<file path="src/rtl/ps2_bus_monitor.sv">
// Passive PS/2 bus observer: decodes device-to-host and host-to-device frames,
// checks parity/stop/ack/timeout and queues tagged entries in a FWFT FIFO.
//
//   state     | meaning
//   IDLE      | bus idle, waiting for a falling clock edge
//   RX_BITS   | device-to-host frame, sampling on falling edges
//   INHIBIT   | host holding clock low, measuring request-to-send
//   TX_BITS   | host-to-device frame, sampling on rising edges
//   TX_ACK    | waiting for the device acknowledge on the next fall
`timescale 1ns/1ps
module ps2_bus_monitor #(
  parameter int FILTER_LEN     = 8,
  parameter int INHIBIT_MIN    = 5000,
  parameter int TIMEOUT_CYCLES = 100000,
  parameter int FIFO_AW        = 4
) (
  input  logic               clk,
  input  logic               reset,
  input  logic               ps2c,
  input  logic               ps2d,
  input  logic               rd_en,
  output logic [10:0]        rd_data,
  output logic               empty,
  output logic               full,
  output logic [FIFO_AW:0]   count,
  output logic               overflow,
  output logic               frame_tick
);

  localparam int PH_MAX = (INHIBIT_MIN > TIMEOUT_CYCLES) ? INHIBIT_MIN : TIMEOUT_CYCLES;
  localparam int PH_W   = $clog2(PH_MAX + 1);
  localparam int FL_W   = $clog2(FILTER_LEN + 1);
  localparam int DEPTH  = 2 ** FIFO_AW;

  typedef enum logic [2:0] {S_IDLE, S_RX_BITS, S_INHIBIT, S_TX_BITS, S_TX_ACK} state_t;

  logic            r_c_meta, r_c_sync, r_d_meta, r_d_sync;
  logic            r_c_filt, r_d_filt, r_c_prev;
  logic [FL_W-1:0] r_c_cnt, r_d_cnt;
  logic [PH_W-1:0] r_phase;
  logic            w_fall, w_rise, w_timeout, w_inhibit_ok, w_bit_edge;

  state_t          r_state, w_state_nxt;
  logic [3:0]      r_bit, w_bit_nxt;
  logic [7:0]      r_data, w_data_nxt;
  logic            r_par_bad, w_par_bad_nxt, r_stop_bad, w_stop_bad_nxt;
  logic            r_push, w_push_nxt;
  logic [10:0]     r_push_data, w_push_data_nxt;

  logic [10:0]        r_mem [DEPTH];
  logic [FIFO_AW-1:0] r_wr_ptr, r_rd_ptr;
  logic [FIFO_AW:0]   r_count;
  logic               r_overflow;
  logic               w_empty, w_full, w_pop, w_wr;

  always_ff @(posedge clk) begin
    if (reset) begin
      r_c_meta <= 1'b1; r_c_sync <= 1'b1;
      r_d_meta <= 1'b1; r_d_sync <= 1'b1;
    end else begin
      r_c_meta <= ps2c; r_c_sync <= r_c_meta;
      r_d_meta <= ps2d; r_d_sync <= r_d_meta;
    end
  end

  // a line only changes after FILTER_LEN consecutive differing samples
  always_ff @(posedge clk) begin
    if (reset) begin
      r_c_cnt  <= '0;
      r_c_filt <= 1'b1;
    end else if (r_c_sync == r_c_filt) begin
      r_c_cnt  <= '0;
    end else if (r_c_cnt == FL_W'(FILTER_LEN - 1)) begin
      r_c_filt <= r_c_sync;
      r_c_cnt  <= '0;
    end else begin
      r_c_cnt  <= r_c_cnt + FL_W'(1);
    end
  end

  always_ff @(posedge clk) begin
    if (reset) begin
      r_d_cnt  <= '0;
      r_d_filt <= 1'b1;
    end else if (r_d_sync == r_d_filt) begin
      r_d_cnt  <= '0;
    end else if (r_d_cnt == FL_W'(FILTER_LEN - 1)) begin
      r_d_filt <= r_d_sync;
      r_d_cnt  <= '0;
    end else begin
      r_d_cnt  <= r_d_cnt + FL_W'(1);
    end
  end

  assign w_fall = r_c_prev & ~r_c_filt;
  assign w_rise = ~r_c_prev & r_c_filt;

  // the edge cycle itself counts as the first cycle of the new phase
  always_ff @(posedge clk) begin
    if (reset) begin
      r_c_prev <= 1'b1;
      r_phase  <= '0;
    end else begin
      r_c_prev <= r_c_filt;
      if (w_fall || w_rise)
        r_phase <= PH_W'(1);
      else if (r_phase != PH_W'(PH_MAX))
        r_phase <= r_phase + PH_W'(1);
    end
  end

  assign w_timeout    = (r_phase == PH_W'(TIMEOUT_CYCLES));
  assign w_inhibit_ok = (r_phase >= PH_W'(INHIBIT_MIN));
  assign w_bit_edge   = (r_state == S_RX_BITS) ? w_fall : w_rise;

  function automatic logic [1:0] f_err(input logic par_bad, input logic frame_bad);
    if (par_bad)        return 2'd1;
    else if (frame_bad) return 2'd2;
    else                return 2'd0;
  endfunction

  always_comb begin
    w_state_nxt     = r_state;
    w_bit_nxt       = r_bit;
    w_data_nxt      = r_data;
    w_par_bad_nxt   = r_par_bad;
    w_stop_bad_nxt  = r_stop_bad;
    w_push_nxt      = 1'b0;
    w_push_data_nxt = '0;
    unique case (r_state)
      S_IDLE: begin
        if (w_fall) begin
          w_bit_nxt      = '0;
          w_data_nxt     = '0;
          w_par_bad_nxt  = 1'b0;
          w_stop_bad_nxt = 1'b0;
          w_state_nxt    = r_d_filt ? S_INHIBIT : S_RX_BITS;
        end
      end
      S_INHIBIT: begin
        if (w_rise)
          w_state_nxt = (w_inhibit_ok && !r_d_filt) ? S_TX_BITS : S_IDLE;
      end
      S_RX_BITS, S_TX_BITS: begin
        if (w_timeout) begin
          w_push_nxt      = 1'b1;
          w_push_data_nxt = {(r_state == S_TX_BITS), 2'd3, r_data};
          w_state_nxt     = S_IDLE;
        end else if (w_bit_edge) begin
          w_bit_nxt = r_bit + 4'd1;
          if (r_bit < 4'd8) begin
            w_data_nxt[r_bit[2:0]] = r_d_filt;
          end else if (r_bit == 4'd8) begin
            w_par_bad_nxt = ~^{r_data, r_d_filt};
          end else begin
            w_stop_bad_nxt = ~r_d_filt;
            if (r_state == S_RX_BITS) begin
              w_push_nxt      = 1'b1;
              w_push_data_nxt = {1'b0, f_err(r_par_bad, ~r_d_filt), r_data};
              w_state_nxt     = S_IDLE;
            end else begin
              w_state_nxt = S_TX_ACK;
            end
          end
        end
      end
      S_TX_ACK: begin
        if (w_timeout) begin
          w_push_nxt      = 1'b1;
          w_push_data_nxt = {1'b1, 2'd3, r_data};
          w_state_nxt     = S_IDLE;
        end else if (w_fall) begin
          w_push_nxt      = 1'b1;
          w_push_data_nxt = {1'b1, f_err(r_par_bad, r_stop_bad | r_d_filt), r_data};
          w_state_nxt     = S_IDLE;
        end
      end
      default: w_state_nxt = S_IDLE;
    endcase
  end

  always_ff @(posedge clk) begin
    if (reset) begin
      r_state     <= S_IDLE;
      r_bit       <= '0;
      r_data      <= '0;
      r_par_bad   <= 1'b0;
      r_stop_bad  <= 1'b0;
      r_push      <= 1'b0;
      r_push_data <= '0;
    end else begin
      r_state     <= w_state_nxt;
      r_bit       <= w_bit_nxt;
      r_data      <= w_data_nxt;
      r_par_bad   <= w_par_bad_nxt;
      r_stop_bad  <= w_stop_bad_nxt;
      r_push      <= w_push_nxt;
      r_push_data <= w_push_data_nxt;
    end
  end

  // a pop frees the head slot, so a push while full is accepted alongside it
  assign w_empty = (r_count == '0);
  assign w_full  = (r_count == (FIFO_AW + 1)'(DEPTH));
  assign w_pop   = rd_en & ~w_empty;
  assign w_wr    = r_push & (~w_full | w_pop);

  always_ff @(posedge clk) begin
    if (reset) begin
      r_wr_ptr   <= '0;
      r_rd_ptr   <= '0;
      r_count    <= '0;
      r_overflow <= 1'b0;
    end else begin
      if (w_wr)  r_wr_ptr <= r_wr_ptr + FIFO_AW'(1);
      if (w_pop) r_rd_ptr <= r_rd_ptr + FIFO_AW'(1);
      if (w_wr && !w_pop)      r_count <= r_count + (FIFO_AW + 1)'(1);
      else if (!w_wr && w_pop) r_count <= r_count - (FIFO_AW + 1)'(1);
      if (r_push && !w_wr)     r_overflow <= 1'b1;
    end
  end

  always_ff @(posedge clk) begin
    if (w_wr) r_mem[r_wr_ptr] <= r_push_data;
  end

  assign rd_data    = w_empty ? 11'd0 : r_mem[r_rd_ptr];
  assign empty      = w_empty;
  assign full       = w_full;
  assign count      = r_count;
  assign overflow   = r_overflow;
  assign frame_tick = r_push;

endmodule

</file>
<file path="config.mk">
export PLATFORM = asap7
export DESIGN_NAME = ps2_bus_monitor
export DESIGN_NICKNAME = d
export VERILOG_FILES = /design/src/rtl/ps2_bus_monitor.sv
export SDC_FILE = /design/constraint.sdc
export NUM_CORES = 1
export LEC_CHECK = 0
export BUFFER_PORTS_ARGS = -buffer_cell BUFx2_ASAP7_75t_R
export CORE_ASPECT_RATIO = 1.1
export CORE_UTILIZATION = 35
export CORNER = WC
export DETAILED_ROUTE_END_ITERATION = 10
export PLACE_DENSITY = 0.5
export SLEW_MARGIN = 0
export SYNTH_ARGS = -nofsm -noshare
export SYNTH_HDL_FRONTEND = slang
export SYNTH_SLANG_ARGS = --single-unit
export TNS_END_PERCENT = 10
</file>
<file path="constraint.sdc">
# times in ps, capacitances in fF
create_clock -name clk -period 640 [get_ports clk]
set_input_delay 64 -clock clk [delete_from_list [all_inputs] [get_ports clk]]
set_output_delay 64 -clock clk [all_outputs]
set_load 5 [all_outputs]
</file>
<file path="asap7_excerpts/config.mk">
# Excerpt of asap7/config.mk
# A value set with ?= is a default, which the design's own settings replace.
export DONT_USE_CELLS          = *x1p*_ASAP7* *xp*_ASAP7*
export DONT_USE_CELLS          += SDF* ICG*
export MIN_ROUTING_LAYER       ?= M2
export MIN_CLK_ROUTING_LAYER   ?= M4
export MAX_ROUTING_LAYER       ?= M7
</file>
<file path="asap7_excerpts/tech.lef">
# Excerpt of asap7/lef/asap7_tech_1x_201209.lef
LAYER M1
  TYPE ROUTING ;
  DIRECTION VERTICAL ;
  PITCH 0.036 ;
  WIDTH 0.018 ;
END M1
LAYER M2
  TYPE ROUTING ;
  DIRECTION HORIZONTAL ;
  WIDTH 0.018 ;
  PITCH 0.045 0.036 ;
END M2
LAYER M3
  TYPE ROUTING ;
  DIRECTION VERTICAL ;
  PITCH 0.036 ;
  WIDTH 0.018 ;
END M3
LAYER M4
  TYPE ROUTING ;
  DIRECTION HORIZONTAL ;
  PITCH 0.048 ;
  WIDTH 0.024 ;
END M4
LAYER M5
  TYPE ROUTING ;
  DIRECTION VERTICAL ;
  PITCH 0.048 ;
  WIDTH 0.024 ;
END M5
LAYER M6
  TYPE ROUTING ;
  DIRECTION HORIZONTAL ;
  PITCH 0.064 ;
  WIDTH 0.032 ;
END M6
LAYER M7
  TYPE ROUTING ;
  DIRECTION VERTICAL ;
  PITCH 0.064 ;
  WIDTH 0.032 ;
  TYPE ROUTING ;
  DIRECTION VERTICAL ;
END M7
# Excerpt of asap7/lef/asap7sc7p5t_28_R_1x_220121a.lef
SITE asap7sc7p5t
  CLASS CORE ;
  SIZE 0.054 BY 0.270 ;
END asap7sc7p5t
</file>
<file path="asap7_excerpts/setRC.tcl">
# Excerpt of asap7/setRC.tcl
# Resistance in kohm and capacitance in fF, per um of wire. Final timing uses extracted values instead.
set_layer_rc -layer M2 -resistance 4.62311E-02 -capacitance 1.84542E-01
set_layer_rc -layer M3 -resistance 3.63251E-02 -capacitance 1.53955E-01
set_layer_rc -layer M4 -resistance 2.03083E-02 -capacitance 1.89434E-01
set_layer_rc -layer M5 -resistance 1.93005E-02 -capacitance 1.71593E-01
set_layer_rc -layer M6 -resistance 1.18619E-02 -capacitance 1.76146E-01
set_layer_rc -layer M7 -resistance 1.25311E-02 -capacitance 1.47030E-01
set_wire_rc -signal -resistance 3.23151E-02 -capacitance 1.73323E-01
set_wire_rc -clock -resistance 5.13971E-02 -capacitance 1.44549E-01
</file>
<file path="asap7_excerpts/cells.lib">
/* Excerpt of the cell library that the flow read, with its values unchanged. Cells: for some kinds
   of gate, the type with the most total area after synthesis of run 1. It also covers part of the
   worst setup path after synthesis of run 1. Some of that path's arcs have their delay table, with
   only the index points near the path's slews and loads. Where several tables fit an arc's edges,
   the slowest sets its delay; tables that set no delay on this path are left out. Further tables
   are examples, with their first few index points only. Units and nominal conditions, the same in
   each file, are given once. Other cells, attributes and tables are omitted. */
/* asap7/lib/NLDM/asap7sc7p5t_AO_RVT_SS_nldm_211120.lib.gz */
library (asap7sc7p5t_AO_RVT_SS_nldm_211120) {
  delay_model : table_lookup;
  capacitive_load_unit (1,ff);
  leakage_power_unit : "1pW";
  time_unit : "1ps";
  voltage_unit : "1V";
  nom_temperature : 100;
  nom_voltage : 0.63;
  operating_conditions (PVT_0P63V_100C) {
    process : 1;
    temperature : 100;
    voltage : 0.63;
  }
  cell (AOI21x1_ASAP7_75t_R) {
    area : 0.11664;
    leakage_power () {
      value : 1808.77;
    }
    pin (Y) {
      direction : output;
      function : "(!A1 * !B) + (!A2 * !B)";
    }
    pin (A1) {
      direction : input;
      capacitance : 1.02945;
      rise_capacitance : 1.02081;
      fall_capacitance : 1.02945;
    }
    pin (A2) {
      direction : input;
      capacitance : 0.885352;
      rise_capacitance : 0.885352;
      fall_capacitance : 0.883103;
    }
    pin (B) {
      direction : input;
      capacitance : 1.06635;
      rise_capacitance : 1.06635;
      fall_capacitance : 1.06424;
    }
  }
}
/* asap7/lib/NLDM/asap7sc7p5t_INVBUF_RVT_SS_nldm_220122.lib.gz */
library (asap7sc7p5t_INVBUF_RVT_SS_nldm_211120) {
  lu_table_template (delay_template_7x7_x1) {
    variable_1 : input_net_transition;
    variable_2 : total_output_net_capacitance;
  }
  cell (INVx2_ASAP7_75t_R) {
    area : 0.05832;
    pin (Y) {
      direction : output;
      function : "!A";
      timing () {
        related_pin : "A";
        timing_sense : negative_unate;
        timing_type : combinational;
        cell_rise (delay_template_7x7_x1) {
          index_1 ("20, 40");
          index_2 ("5.76, 11.52, 23.04");
          values ( \
            "28.6687, 47.0249, 83.9176", \
            "36.1645, 54.5015, 91.3986" \
          );
        }
      }
    }
    pin (A) {
      direction : input;
      capacitance : 1.10936;
      rise_capacitance : 1.10936;
      fall_capacitance : 1.10765;
    }
  }
}
/* asap7/lib/NLDM/asap7sc7p5t_OA_RVT_SS_nldm_211120.lib.gz */
library (asap7sc7p5t_OA_RVT_SS_nldm_211120) {
  lu_table_template (delay_template_7x7_x1) {
    variable_1 : input_net_transition;
    variable_2 : total_output_net_capacitance;
  }
  cell (OA21x2_ASAP7_75t_R) {
    area : 0.10206;
    leakage_power () {
      value : 2495.68;
    }
    pin (Y) {
      direction : output;
      function : "(A1 * B) + (A2 * B)";
    }
    pin (A1) {
      direction : input;
      capacitance : 0.513005;
      rise_capacitance : 0.508331;
      fall_capacitance : 0.513005;
    }
    pin (A2) {
      direction : input;
      capacitance : 0.542924;
      rise_capacitance : 0.542924;
      fall_capacitance : 0.542145;
    }
    pin (B) {
      direction : input;
      capacitance : 0.531608;
      rise_capacitance : 0.531608;
      fall_capacitance : 0.525547;
    }
  }
  cell (OA31x2_ASAP7_75t_R) {
    area : 0.2187;
    pin (Y) {
      direction : output;
      function : "(A1 * B1) + (A2 * B1) + (A3 * B1)";
      timing () {
        related_pin : "B1";
        timing_sense : positive_unate;
        timing_type : combinational;
        when : "(A1 * !A2 * !A3)";
        cell_fall (delay_template_7x7_x1) {
          index_1 ("20, 40");
          index_2 ("1.44, 2.88");
          values ( \
            "45.6866, 51.8657", \
            "53.2874, 59.4536" \
          );
        }
      }
    }
    pin (A1) {
      direction : input;
      capacitance : 0.82115;
      rise_capacitance : 0.811199;
      fall_capacitance : 0.82115;
    }
    pin (A2) {
      direction : input;
      capacitance : 0.825409;
      rise_capacitance : 0.817764;
      fall_capacitance : 0.825409;
    }
    pin (A3) {
      direction : input;
      capacitance : 1.00409;
      rise_capacitance : 1.00409;
      fall_capacitance : 1.00095;
    }
    pin (B1) {
      direction : input;
      capacitance : 0.466158;
      rise_capacitance : 0.466158;
      fall_capacitance : 0.460457;
    }
  }
}
/* asap7/lib/NLDM/asap7sc7p5t_SEQ_RVT_SS_nldm_220123.lib */
library (asap7sc7p5t_SEQ_RVT_SS_nldm_220123) {
  power_lut_template (passive_power_template_7x1) {
    variable_1 : input_transition_time;
  }
  cell (DFFHQNx1_ASAP7_75t_R) {
    area : 0.2916;
    leakage_power () {
      value : 3148.24;
    }
    pin (QN) {
      direction : output;
      function : "IQN";
    }
    pin (CLK) {
      direction : input;
      capacitance : 0.446638;
      rise_capacitance : 0.446567;
      fall_capacitance : 0.446638;
      internal_power () {
        when : "(!D * !QN)";
        fall_power (passive_power_template_7x1) {
          index_1 ("5, 10, 20");
          values ( \
            "0.451302, 0.449199, 0.445102" \
          );
        }
      }
    }
    pin (D) {
      direction : input;
      capacitance : 0.524726;
      rise_capacitance : 0.524726;
      fall_capacitance : 0.518657;
    }
    ff (IQN,IQNN) {
      clocked_on : "CLK";
      next_state : "!D";
    }
  }
}
/* asap7/lib/NLDM/asap7sc7p5t_SIMPLE_RVT_SS_nldm_211120.lib.gz */
library (asap7sc7p5t_SIMPLE_RVT_SS_nldm_211120) {
  lu_table_template (delay_template_7x7_x1) {
    variable_1 : input_net_transition;
    variable_2 : total_output_net_capacitance;
  }
  cell (AND2x2_ASAP7_75t_R) {
    area : 0.08748;
    pin (Y) {
      direction : output;
      function : "(A * B)";
      timing () {
        related_pin : "B";
        timing_sense : positive_unate;
        timing_type : combinational;
        cell_rise (delay_template_7x7_x1) {
          index_1 ("5, 10, 20");
          index_2 ("1.44, 2.88, 5.76");
          values ( \
            "27.9971, 33.6814, 43.6938", \
            "29.6422, 35.3243, 45.3045", \
            "32.8624, 38.5289, 48.544" \
          );
        }
      }
    }
    pin (A) {
      direction : input;
      capacitance : 0.447496;
      rise_capacitance : 0.447496;
      fall_capacitance : 0.437154;
    }
    pin (B) {
      direction : input;
      capacitance : 0.490388;
      rise_capacitance : 0.489888;
      fall_capacitance : 0.490388;
    }
  }
  cell (FAx1_ASAP7_75t_R) {
    area : 0.20412;
    pin (CON) {
      direction : output;
      function : "(!A * !B) + (!A * !CI) + (!B * !CI)";
      timing () {
        related_pin : "CI";
        timing_sense : negative_unate;
        timing_type : combinational;
        when : "(A * !B)";
        cell_fall (delay_template_7x7_x1) {
          index_1 ("10, 20, 40");
          index_2 ("0.72, 1.44, 2.88");
          values ( \
            "21.6189, 28.1491, 41.0496", \
            "24.8813, 31.3667, 44.2687", \
            "31.6799, 38.2585, 50.8605" \
          );
        }
      }
    }
    pin (SN) {
      direction : output;
      function : "(A * B * !CI) + (A * !B * CI) + (!A * B * CI) + (!A * !B * !CI)";
    }
    pin (A) {
      direction : input;
      capacitance : 1.68142;
      rise_capacitance : 1.68142;
      fall_capacitance : 1.67812;
    }
    pin (B) {
      direction : input;
      capacitance : 1.83977;
      rise_capacitance : 1.83875;
      fall_capacitance : 1.83977;
    }
    pin (CI) {
      direction : input;
      capacitance : 1.3961;
      rise_capacitance : 1.3915;
      fall_capacitance : 1.3961;
    }
  }
  cell (NAND2x1_ASAP7_75t_R) {
    area : 0.08748;
    leakage_power () {
      value : 1019.9;
    }
    pin (Y) {
      direction : output;
      function : "(!A) + (!B)";
    }
    pin (A) {
      direction : input;
      capacitance : 0.924899;
      rise_capacitance : 0.924899;
      fall_capacitance : 0.89242;
    }
    pin (B) {
      direction : input;
      capacitance : 0.924444;
      rise_capacitance : 0.924352;
      fall_capacitance : 0.924444;
    }
  }
  cell (NOR2x1_ASAP7_75t_R) {
    area : 0.08748;
    pin (Y) {
      direction : output;
      function : "(!A * !B)";
      timing () {
        related_pin : "B";
        timing_sense : negative_unate;
        timing_type : combinational;
        cell_fall (delay_template_7x7_x1) {
          index_1 ("40, 80");
          index_2 ("0.72, 1.44, 2.88, 5.76");
          values ( \
            "20.5977, 25.8017, 33.9297, 48.0459", \
            "27.8939, 35.2207, 46.3748, 63.4005" \
          );
        }
      }
    }
    pin (A) {
      direction : input;
      capacitance : 0.940205;
      rise_capacitance : 0.913092;
      fall_capacitance : 0.940205;
    }
    pin (B) {
      direction : input;
      capacitance : 0.955654;
      rise_capacitance : 0.955654;
      fall_capacitance : 0.953931;
    }
  }
  cell (XNOR2x2_ASAP7_75t_R) {
    area : 0.16038;
    pin (Y) {
      direction : output;
      function : "(A * B) + (!A * !B)";
      timing () {
        related_pin : "B";
        timing_sense : negative_unate;
        timing_type : combinational;
        when : "!A";
        cell_rise (delay_template_7x7_x1) {
          index_1 ("5, 10, 20");
          index_2 ("1.44, 2.88, 5.76");
          values ( \
            "42.586, 47.8199, 57.4526", \
            "43.8185, 49.056, 58.6787", \
            "46.7809, 52.0103, 61.6559" \
          );
        }
      }
    }
    pin (A) {
      direction : input;
      capacitance : 0.902191;
      rise_capacitance : 0.901377;
      fall_capacitance : 0.902191;
    }
    pin (B) {
      direction : input;
      capacitance : 0.858791;
      rise_capacitance : 0.858791;
      fall_capacitance : 0.773648;
    }
  }
}
</file>
# Word-level counts from Yosys, hierarchy flattened
# Memory sizes are Yosys's and may differ from the RTL's. A register that Yosys moved wholly into a read port is not among the register bits.
# Index checks and enable logic that the tools add are counted.
word_totals:
  register_bits: 75
  mem_bits_rw: 176
  inputBits: 5
  out_inout_bits: 20
  word_cells: 163
  n_memories: 1
op_classes:
  addsub: 8
  order_cmp: 4
  n_eq_ne: 24
  muxes: 65
  n_bitwise: 13
  reduce_logical: 26
mem_list:
  columns: ["name", "words", "word_bits", "rd", "rd_clocked_by_memory_dff", "write_ports", "line_no", "text"]
  rows:
  - ["r_mem", 16, 11, 1, 1, 1, "50", "logic [10:0] r_mem [DEPTH];"]
ops:
  columns: ["cell", "count"]
  rows:
  - ["two-way mux 11 bit", 4]
  - ["two-way mux 10 bit", 4]
  - ["two-way mux 8 bit", 4]
  - ["two-way mux 3 bit", 9]
  - ["two-way mux 1 bit", 22]
  - ["case mux 11 bit (2 select lines)", 1]
  - ["adder 4 x 1 -> 4 bit, second input constant", 5]
  - ["two-way mux 4 bit", 5]
  - ["AND reduction 6 bit", 3]
  - ["adder 17 x 1 -> 17 bit, second input constant", 1]
  - ["== test 17 bit, second input constant", 1]
  - ["greater-or-equal comparator 17 x 13 -> 1 bit, second input constant", 1]
  - ["inequality test 17 bit, second input constant", 1]
  - ["inequality test 2 bit, second input constant", 8]
  - ["case mux 8 bit (2 select lines)", 1]
  - ["two-way mux 2 bit", 6]
  - ["inequality test 3 bit, second input constant", 4]
  - ["case mux 3 bit (4 select lines)", 1]
  - ["two-way mux 5 bit", 2]
  - ["XNOR reduction 9 bit", 1]
  - ["bitwise mux 8 bit", 1]
  - ["== test 4 x 3 -> 1 bit, second input constant", 2]
  - ["case mux 4 bit (2 select lines)", 1]
  - ["inverter 1 bit", 7]
  - ["26 further kinds", 45]

# Logic depth before layout (Yosys ltp)
# Gate-level depths: netlist of run 1.
logic_depth:
  ltp_word: 9
  mapped_depth: 12
  depth_no_buf: 11

# Worst setup path after synthesis of run 1
# OpenSTA, ideal clock, no wires.
synth_timing:
  path_kind: "register to register"
  start: "register r_count[2], in the netlist count[2]"
  end: "register r_count[3], in the netlist count[3]"
  setup_ps: 28.2
  arrival_time_ps: 574.8
  required_time_ps: 611.8
  path_slack_ps: 37.0
  path_stages_with_launch: 13
  path_buffers: 1
  synth_period_minus_slack_ps: 603.0
  path_cell_list: "DFFHQNx1 -> AND4x1 -> BUFx3 -> NAND2x1 -> INVx2 -> NOR2x1 -> NOR2x1 -> MAJx2 -> FAx1 -> OR4x1 -> OA31x2 -> XNOR2x2 -> AND2x2"
synth_between:
  elab_chain_len: 8
  word_cells_on_any_way: 16
  classes_between: "add/sub: 2; eq/ne: 1; mux: 2; bitwise: 5; reduce/logical: 6"
synth_lines:
  columns: ["item", "line_no", "text"]
  rows:
  - ["start, declared", "52", "logic [FIFO_AW:0] r_count;"]
  - ["start signal, assigned", "217", "if (w_wr && !w_pop) r_count <= r_count + (FIFO_AW + 1)'(1);"]
  - ["start signal, assigned", "218", "else if (!w_wr && w_pop) r_count <= r_count - (FIFO_AW + 1)'(1);"]
  - ["logical NOT 5 bit *", "203", "assign w_empty = (r_count == '0);"]
  - ["named net empty", "23", "output logic empty,"]
  - ["inverter 1 bit *", "205", "assign w_pop = rd_en & ~w_empty;"]
  - ["AND 1 bit *", "205", null]
  - ["bitwise OR 1 bit", "206", "assign w_wr = r_push & (~w_full | w_pop);"]
  - ["AND 1 bit", "206", null]
  - ["logical NOT 1 bit", "218", null]
  - ["logical AND 1 bit", "218", null]
  - ["nonzero test 2 bit (no source line)", null, null]
# Mark *: on every way through the listed nets, which the timed path passes. The rest lies on a longest branch. The select of a mux whose other input is x is not followed.
# A chain may end at the register's enable or synchronous reset.

# Cells and area after synthesis of run 1, for the excerpt's cell types
synth_cell_usage:
  columns: ["lib_cell", "count", "area_um2"]
  rows:
  - ["DFFHQNx1", 255, 74.358]
  - ["NAND2x1", 210, 18.371]
  - ["OA21x2", 116, 11.839]
  - ["AOI21x1", 94, 10.964]
  - ["AND2x2", 118, 10.323]
  - ["XNOR2x2", 13, 2.085]
  - ["NOR2x1", 15, 1.312]
  - ["OA31x2", 2, 0.437]
  - ["FAx1", 1, 0.204]
  - ["INVx2", 2, 0.117]
  - ["other types (31)", 612, 52.313]
  - ["total", 1438, 182.323]

# Slew, load and delay along the worst setup path after synthesis of run 1
# OpenSTA, ideal clock, no wires.
synth_launch:
  path_kind: "register to register"
  launch_clk_at_ps: 0.0
synth_path_arcs:
  columns: ["lib_cell", "arc", "edge_in_out", "input_slew_ps", "fanout", "load_cap_fF", "arc_delay_ps"]
  rows:
  - ["DFFHQNx1", "CLK -> QN", "rise -> rise", 0.0, 5, 4.19, 96.8]
  - ["AND4x1", "C -> Y", "rise -> rise", 76.3, 1, 0.59, 54.7]
  - ["BUFx3", "A -> Y", "rise -> rise", 22.4, 8, 5.50, 37.8]
  - ["NAND2x1", "B -> Y", "rise -> fall", 32.3, 3, 2.14, 24.2]
  - ["INVx2", "A -> Y", "fall -> rise", 28.8, 6, 8.35, 40.2]
  - ["NOR2x1", "B -> Y", "rise -> fall", 63.3, 3, 2.28, 37.0]
  - ["NOR2x1", "A -> Y", "fall -> rise", 38.5, 2, 2.72, 36.2]
  - ["MAJx2", "C -> Y", "rise -> rise", 50.1, 1, 1.39, 44.7]
  - ["FAx1", "CI -> CON", "rise -> fall", 20.7, 2, 1.08, 28.4]
  - ["OR4x1", "C -> Y", "fall -> fall", 49.1, 1, 0.46, 61.3]
  - ["OA31x2", "B1 -> Y", "fall -> fall", 20.8, 1, 0.77, 43.1]
  - ["XNOR2x2", "B -> Y", "fall -> rise", 17.3, 1, 0.49, 42.5]
  - ["AND2x2", "B -> Y", "rise -> rise", 15.4, 1, 0.52, 27.8]
synth_capture:
  arrival_time_ps: 574.8
  required_time_ps: 611.8
  path_slack_ps: 37.0

==> results.toml, run 1 <==
[timing]
drv_slew = 0
maxSlewHeadroom_pct = 25.7
setup_slack_ps = 9.95
clock_skew_ps = 14.1
fin_crit_sh_pct = 98.4
rsz0062_at_grt = "false"
hold_viol = 0
setup_violations = 0
max_freq_mhz = 1590
final.min_clock_period_ps = 630
worst_slew_pin_slew_ps = 238

[setup_path]
arrival_ps = 566
crit_cells = 7
cp_slowest_stage_delay_ps = 110
critical_path_class = "flop to output port"
regToRegEndpoint = "count[3]"
cp_num_buf_inv = 3
worstSetupEndpointType = "output port"
critPathSlowestCell = "DFFHQNx3"
start_kind = "flop"
worstReg2RegStart = "count[0]"
worstPathMaxFanout = 49
critPathMostFrequentCell = "BUFx2"
reg2reg_depth = 10
r2r_slack_ps = 80
crit_chain = "BUFx2, BUFx12f, OA211x2, OR3x1, AND3x1, OA21x2, BUFx2"
crit_family = "buffers and inverters"
cp.required_ps = 576
endpoint = "rd_data[6]"

[placement]
portBuffers = 24
dp_slack_ps = 78.6
globalplace.congestion = 0.559
place_hpwl_mm = 2.75

[synthesis]
synth_ff_type = "DFFHQNx1"
avgSynthCellArea_sq_um = 0.127
yosysWarnings = 1
syn_nets = 1444
synth_cell_types = 41
synth_area_sq_um = 182
seq_area_frac_synth_pct = 40.8
synthCells = 1438
async_flop_share_pct = 0
synth-seq-cells = 255

[die]
core_sq_um = 516
start_util_pct = 35.3
io_pins = 25
die_w_um = 23.8
die_h_um = 25.9
rows = 88
fp.dieArea_sq_um = 616

[clocking]
clock_latency_ps = 127
cts_buffers = 17
cts.path.max_buffers = 3
cts_sinks = 255
cts_tree = "built"
cts.clk_slew.worst_paths_ps = 22
clock-root-buffer = "BUFx8"
cts.htree.levels = 1

[routing]
via_per_inst = 7.40
vias = 11800
wl_m3_mm = 2.08
drtIter0Drc = 281
drcViolationCount = 0
dr.pass1.iters = 4
antenna_left = 0
routed_wl_mm = 4.04
wl_m2_mm = 1.70
dr_wl_m4_um = 207
wl_per_cell_um = 2.53

[finish]
area_delta_synth_final_pct = 5.10
layout_common_cells = "DFFHQNx1 (253), NAND2x1 (210), INVx1 (133)"
fin_nets = 1418
nFillCells = 2487
regArea_sq_um = 74.4
drive_gt1_share_pct = 33.8
multi_input_area_sq_um = 92.9
layout_commonest_cell = "DFFHQNx1"
diodes = 0

[global_route]
grt_use_total_pct = 7.79
busiest_layer = "M2"
grt_overflow = 0
grt_first_pass_wirelength_mm = 6.05
m2_usage_pct = 18.3
grt_max_degree = 50
grt_pass1_vias = 10700
grt_use_m3_pct = 16.7
m4_usage_pct = 1.33

[worst_hold_path]
hold_class = "primary input to flop"
whs_path_depth = 4

[flow_run]
cap_violations = 0

[run_status]
status = "complete, no violations"

[power]
leakagePower_nw = 2650
peakVddDrop_v = 0.00402
finalPower_mw = 0.963
power.density_mw_per_mm2 = 5030
-- repair_timing --
item	in CTS	in global routing
gates cloned	0	1
hold endpoints to repair	3	0
resized for setup	10	7
hold buffers	5	0
endpoints found under the setup margin	11	11
setup buffers	1	2
-- cells by family after synthesis --
group	share of synthesized area [%]
flip-flops	40.8
adder cells (fa/ha/maj)	0.184
XOR/XNOR	1.94
buffers and inverters	8.28
AND/OR/NAND/NOR	27.0
AO/OA/AOI/OAI	21.8
-- how the worst min path moves through the flow --
| stage | endpoint | startpoint |
|---|---|---|
| 5_1_grt | count[4] | rd_en |
| 3_3_place_gp | r_d_sync | r_d_meta |
| 2_1_floorplan | r_c_sync | r_c_meta |
| 4_1_cts | count[4] | rd_en |
| 3_5_place_dp | r_c_sync | r_c_meta |
| 6_report | count[4] | rd_en |
-- final cells by class --
type	count	area share [%]
clock inverter	1	0.0761
tap	176	2.68
clock buffer	27	3.29
inverter	137	3.16
timing repair buffer	74	3.50
sequential	255	38.8
multi-input combinational	927	48.5
-- synth_stat cells (6+ instances only) --
| library cell | count | area (sq um) |
|---|---|---|
| DFFHQNx1 | 255 | 74.4 |
| XNOR2x2 | 13 | 2.08 |
| OAI21x1 | 14 | 1.63 |
| NOR2x1 | 15 | 1.31 |
| XOR2x2 | 9 | 1.44 |
| NAND2x1 | 210 | 18.4 |
| AO21x1 | 15 | 1.31 |
| AND3x1 | 83 | 7.26 |
| OR2x2 | 6 | 0.525 |
| AOI21x1 | 94 | 11.0 |
| OR4x1 | 17 | 1.74 |
| BUFx3 | 19 | 1.66 |
| AND2x2 | 118 | 10.3 |
| OR3x1 | 72 | 6.30 |
| OA211x2 | 94 | 11.0 |
| INVx1 | 135 | 5.90 |
| AND4x1 | 6 | 0.612 |
| OA21x2 | 116 | 11.8 |
| BUFx2 | 98 | 7.14 |
| AO32x1 | 11 | 1.28 |
-- state kept, by name, indices dropped and copies added, names as in the netlist, 3 cells and up, named ones only --
signal and flops:
r_rd_ptr 4, count 5, r_push_data 11, r_d_cnt 4, r_state 3, r_mem 176, r_phase 17, r_c_cnt 4
r_bit 4, r_wr_ptr 4, r_data 8
-- where the power goes --
part / leakage (nW) / switching, mW / total (mW) / internal (mW)
combinational: 1800 / 0.139 / 0.285 / 0.144
clock: 135 / 0.134 / 0.292 / 0.159
sequential: 722 / 0.00436 / 0.386 / 0.381
total: 2650 / 0.277 / 0.963 / 0.684
-- routing by layer --
| metal | share of wire, % | up-vias |
|---|---|---|
| M1 | - | 4734 |
| M2 | 42 | 6683 |
| M3 | 51 | 366 |
| M4 | 5.1 | 41 |
| M5 | 1.4 | 0 |
| M6 | 0 | 0 |
| M7 | 0 | - |
-- stage by stage --
stage	util, %	TNS (ps)	area [sq um]	instances	hold WS (ps)
after CTS	37.0	-0.0692	191	1592	5.92
after global routing	37.2	0	192	1597	8.82
after floorplan	-	0	182	1438	67.4
final	37.2	0	192	1597	9.76
after global placement	35.6	0	184	1558	68.9
after detailed placement	35.6	0	184	1558	69.0
-- worst reg2reg max path: stages (launching register included) --
cell      delay, ps
DFFHQNx1         98
AND4x1           62
BUFx2            48
AO21x1           56
NOR2x1           43
MAJx2            52
FAx1             38
OR4x1            37
OA31x2           40
XNOR2x2          52
AND2x2           29
Note: power is estimated with default switching activity, not from simulation.
==> inputs of run 2 (changes only) <==
REMOVE_ABC_BUFFERS = 1   (was not set)
==> run 2 against run 1 <==
Count of clock-buffer cells in the layout down 1. Total power shrank 1.9%. Critical path depth did not move. Hold slack lost 2.8 ps. Sequential cell count unchanged. Final cell count fell by 0.63%. Largest power group unchanged.
==> results.toml, run 2 (same netlist as run 1, synthesis figures left out) <==
[global_route]
grt_pass1_vias = 10500
busiest_layer = "M2"
grt_use_total_pct = 7.21
m4_usage_pct = 1.17
grt_max_degree = 54
grt_overflow = 0
grt_first_pass_wirelength_mm = 5.73
m2_usage_pct = 18.2
grt_use_m3_pct = 14.7

[clocking]
cts.htree.levels = 1
clock_latency_ps = 122
cts_buffers = 17
cts.clk_slew.worst_paths_ps = 22
cts_tree = "built"
clock-root-buffer = "BUFx8"
cts_sinks = 255
cts.path.max_buffers = 3

[routing]
antenna_left = 0
wl_per_cell_um = 2.36
routed_wl_mm = 3.74
vias = 11600
drtIter0Drc = 227
wl_m3_mm = 1.84
via_per_inst = 7.33
wl_m2_mm = 1.67
dr_wl_m4_um = 187
drcViolationCount = 0
dr.pass1.iters = 4

[finish]
diodes = 0
top_regs = "r_mem: 176 flops, r_phase: 17 flops, r_push_data: 11 flops"
drive_gt1_share_pct = 33.4
largest_reg_flops = 176
nFillCells = 2452
layout_commonest_cell = "DFFHQNx1"
area_delta_synth_final_pct = 4.19
utilization_pct = 36.8
layout_common_cells = "DFFHQNx1 (253), NAND2x1 (210), INVx1 (133)"
largest-register = "r_mem"
fin_nets = 1409

[placement]
portBuffers = 24
globalplace.congestion = 0.538
dp_slack_ps = 80.6
place_hpwl_mm = 2.48

[timing]
rsz0062_at_grt = "false"
setup_violations = 0
hold_viol = 0
setup_slack_ps = 19.7
final.min_clock_period_ps = 620
clock_skew_ps = 12.0
maxSlewHeadroom_pct = 7.97
worst_slew_pin_slew_ps = 295
fin_crit_sh_pct = 96.9
tns_ps = 0
drv_slew = 0
holdWs_ps = 6.92
max_freq_mhz = 1610

[setup_path]
worstPathMaxFanout = 27
regToRegEndpoint = "count[3]"
worstSetupEndpointType = "output port"
cp.required_ps = 576
start_kind = "flop"
worstReg2RegStart = "count[1]"
r2r_slack_ps = 77
arrival_ps = 556
critical_path_class = "flop to output port"
reg2reg_depth = 10

[die]
start_util_pct = 35.3
fp.dieArea_sq_um = 616
die_h_um = 25.9
die_w_um = 23.8
rows = 88
io_pins = 25
core_sq_um = 516

[power]
leakagePower_nw = 2600
power.density_mw_per_mm2 = 4970
peakVddDrop_v = 0.00314

[worst_hold_path]
hold_end = "r_d_meta"
min_from = "ps2d"
whs_path_depth = 3
hold_class = "primary input to flop"

[flow_run]
cap_violations = 0

[run_status]
status = "complete, no violations"
==> run 2: cell types whose count changed in the layout (fill, tap and decap cells not counted), moves of 2 or more <==
| cell | change |
|---|---|
| BUFx6f | -4 |
| BUFx2 | -6 |
| BUFx3 | +3 |
| INVx3 | +2 |
==> run 2: metrics by stage <==
stage / cells / power [mW] / cell area (sq um)
CTS: 1583 / 0.952 / 190
global route: 1587 / 0.974 / 190
detailed placement: 1551 / 0.678 / 183
floorplan: 1319 / 0.623 / 173
finish: 1587 / 0.944 / 190
global placement: 1551 / 0.678 / 183
==> run 2: what timing repair did <==
| action | 4_1_cts | 5_1_grt |
|---|---|---|
| gates resized for setup | 7 | 3 |
| setup buffers | 2 | 3 |
| hold buffers | 3 | 1 |
| endpoints found under the hold margin | 3 | 1 |
| pin swaps | 0 | 4 |
| endpoints found under the setup margin | 11 | 11 |
==> run 2: final cells by class <==
class / instances / area [sq um] / area share [%]
Clock buffer: 26 / 5.98 / 3.15
Clock inverter: 1 / 0.0729 / 0.0384
Inverter: 137 / 6.07 / 3.19
Multi-Input combinational cell: 927 / 92.9 / 48.9
Sequential cell: 255 / 74.4 / 39.2
Tap cell: 176 / 5.13 / 2.70
Timing Repair Buffer: 65 / 5.44 / 2.86
==> run 2: power breakdown <==
group | internal (mW) | total (mW) | switching (mW)
Sequential | 0.381 | 0.386 | 0.00431
Clock | 0.149 | 0.279 | 0.130
Combinational | 0.142 | 0.280 | 0.136
Total | 0.671 | 0.944 | 0.270
==> run 2: how the worst max path moves through the flow <==
stage              from         end  slack (ps)  cells after the start
6_report           flop  rd_data[7]          20                      7
5_1_grt            flop  rd_data[0]         0.8                      7
4_1_cts            flop  rd_data[2]          -3                      6
3_5_place_dp   count[0]    count[3]          81                     10
3_3_place_gp   count[0]    count[3]          85                     10
2_1_floorplan      flop  rd_data[0]        -659                      4
==> run 2: routing by layer <==
metal / vias to the layer above / part of all wire [%]
M3: 371 / 49
M7: - / 0
M1: 4715 / -
M2: 6515 / 45
M4: 35 / 5.0
M6: 0 / 0
M5: 0 / 1.1
==> run 2: worst max-delay path, cell delays in order (launching register included) <==
cell,delay [ps]
DFFHQNx3,109
BUFx6f,43
BUFx6f,45
OA211x2,63
OR3x1,46
AND3x1,34
OA21x2,40
BUFx2,42
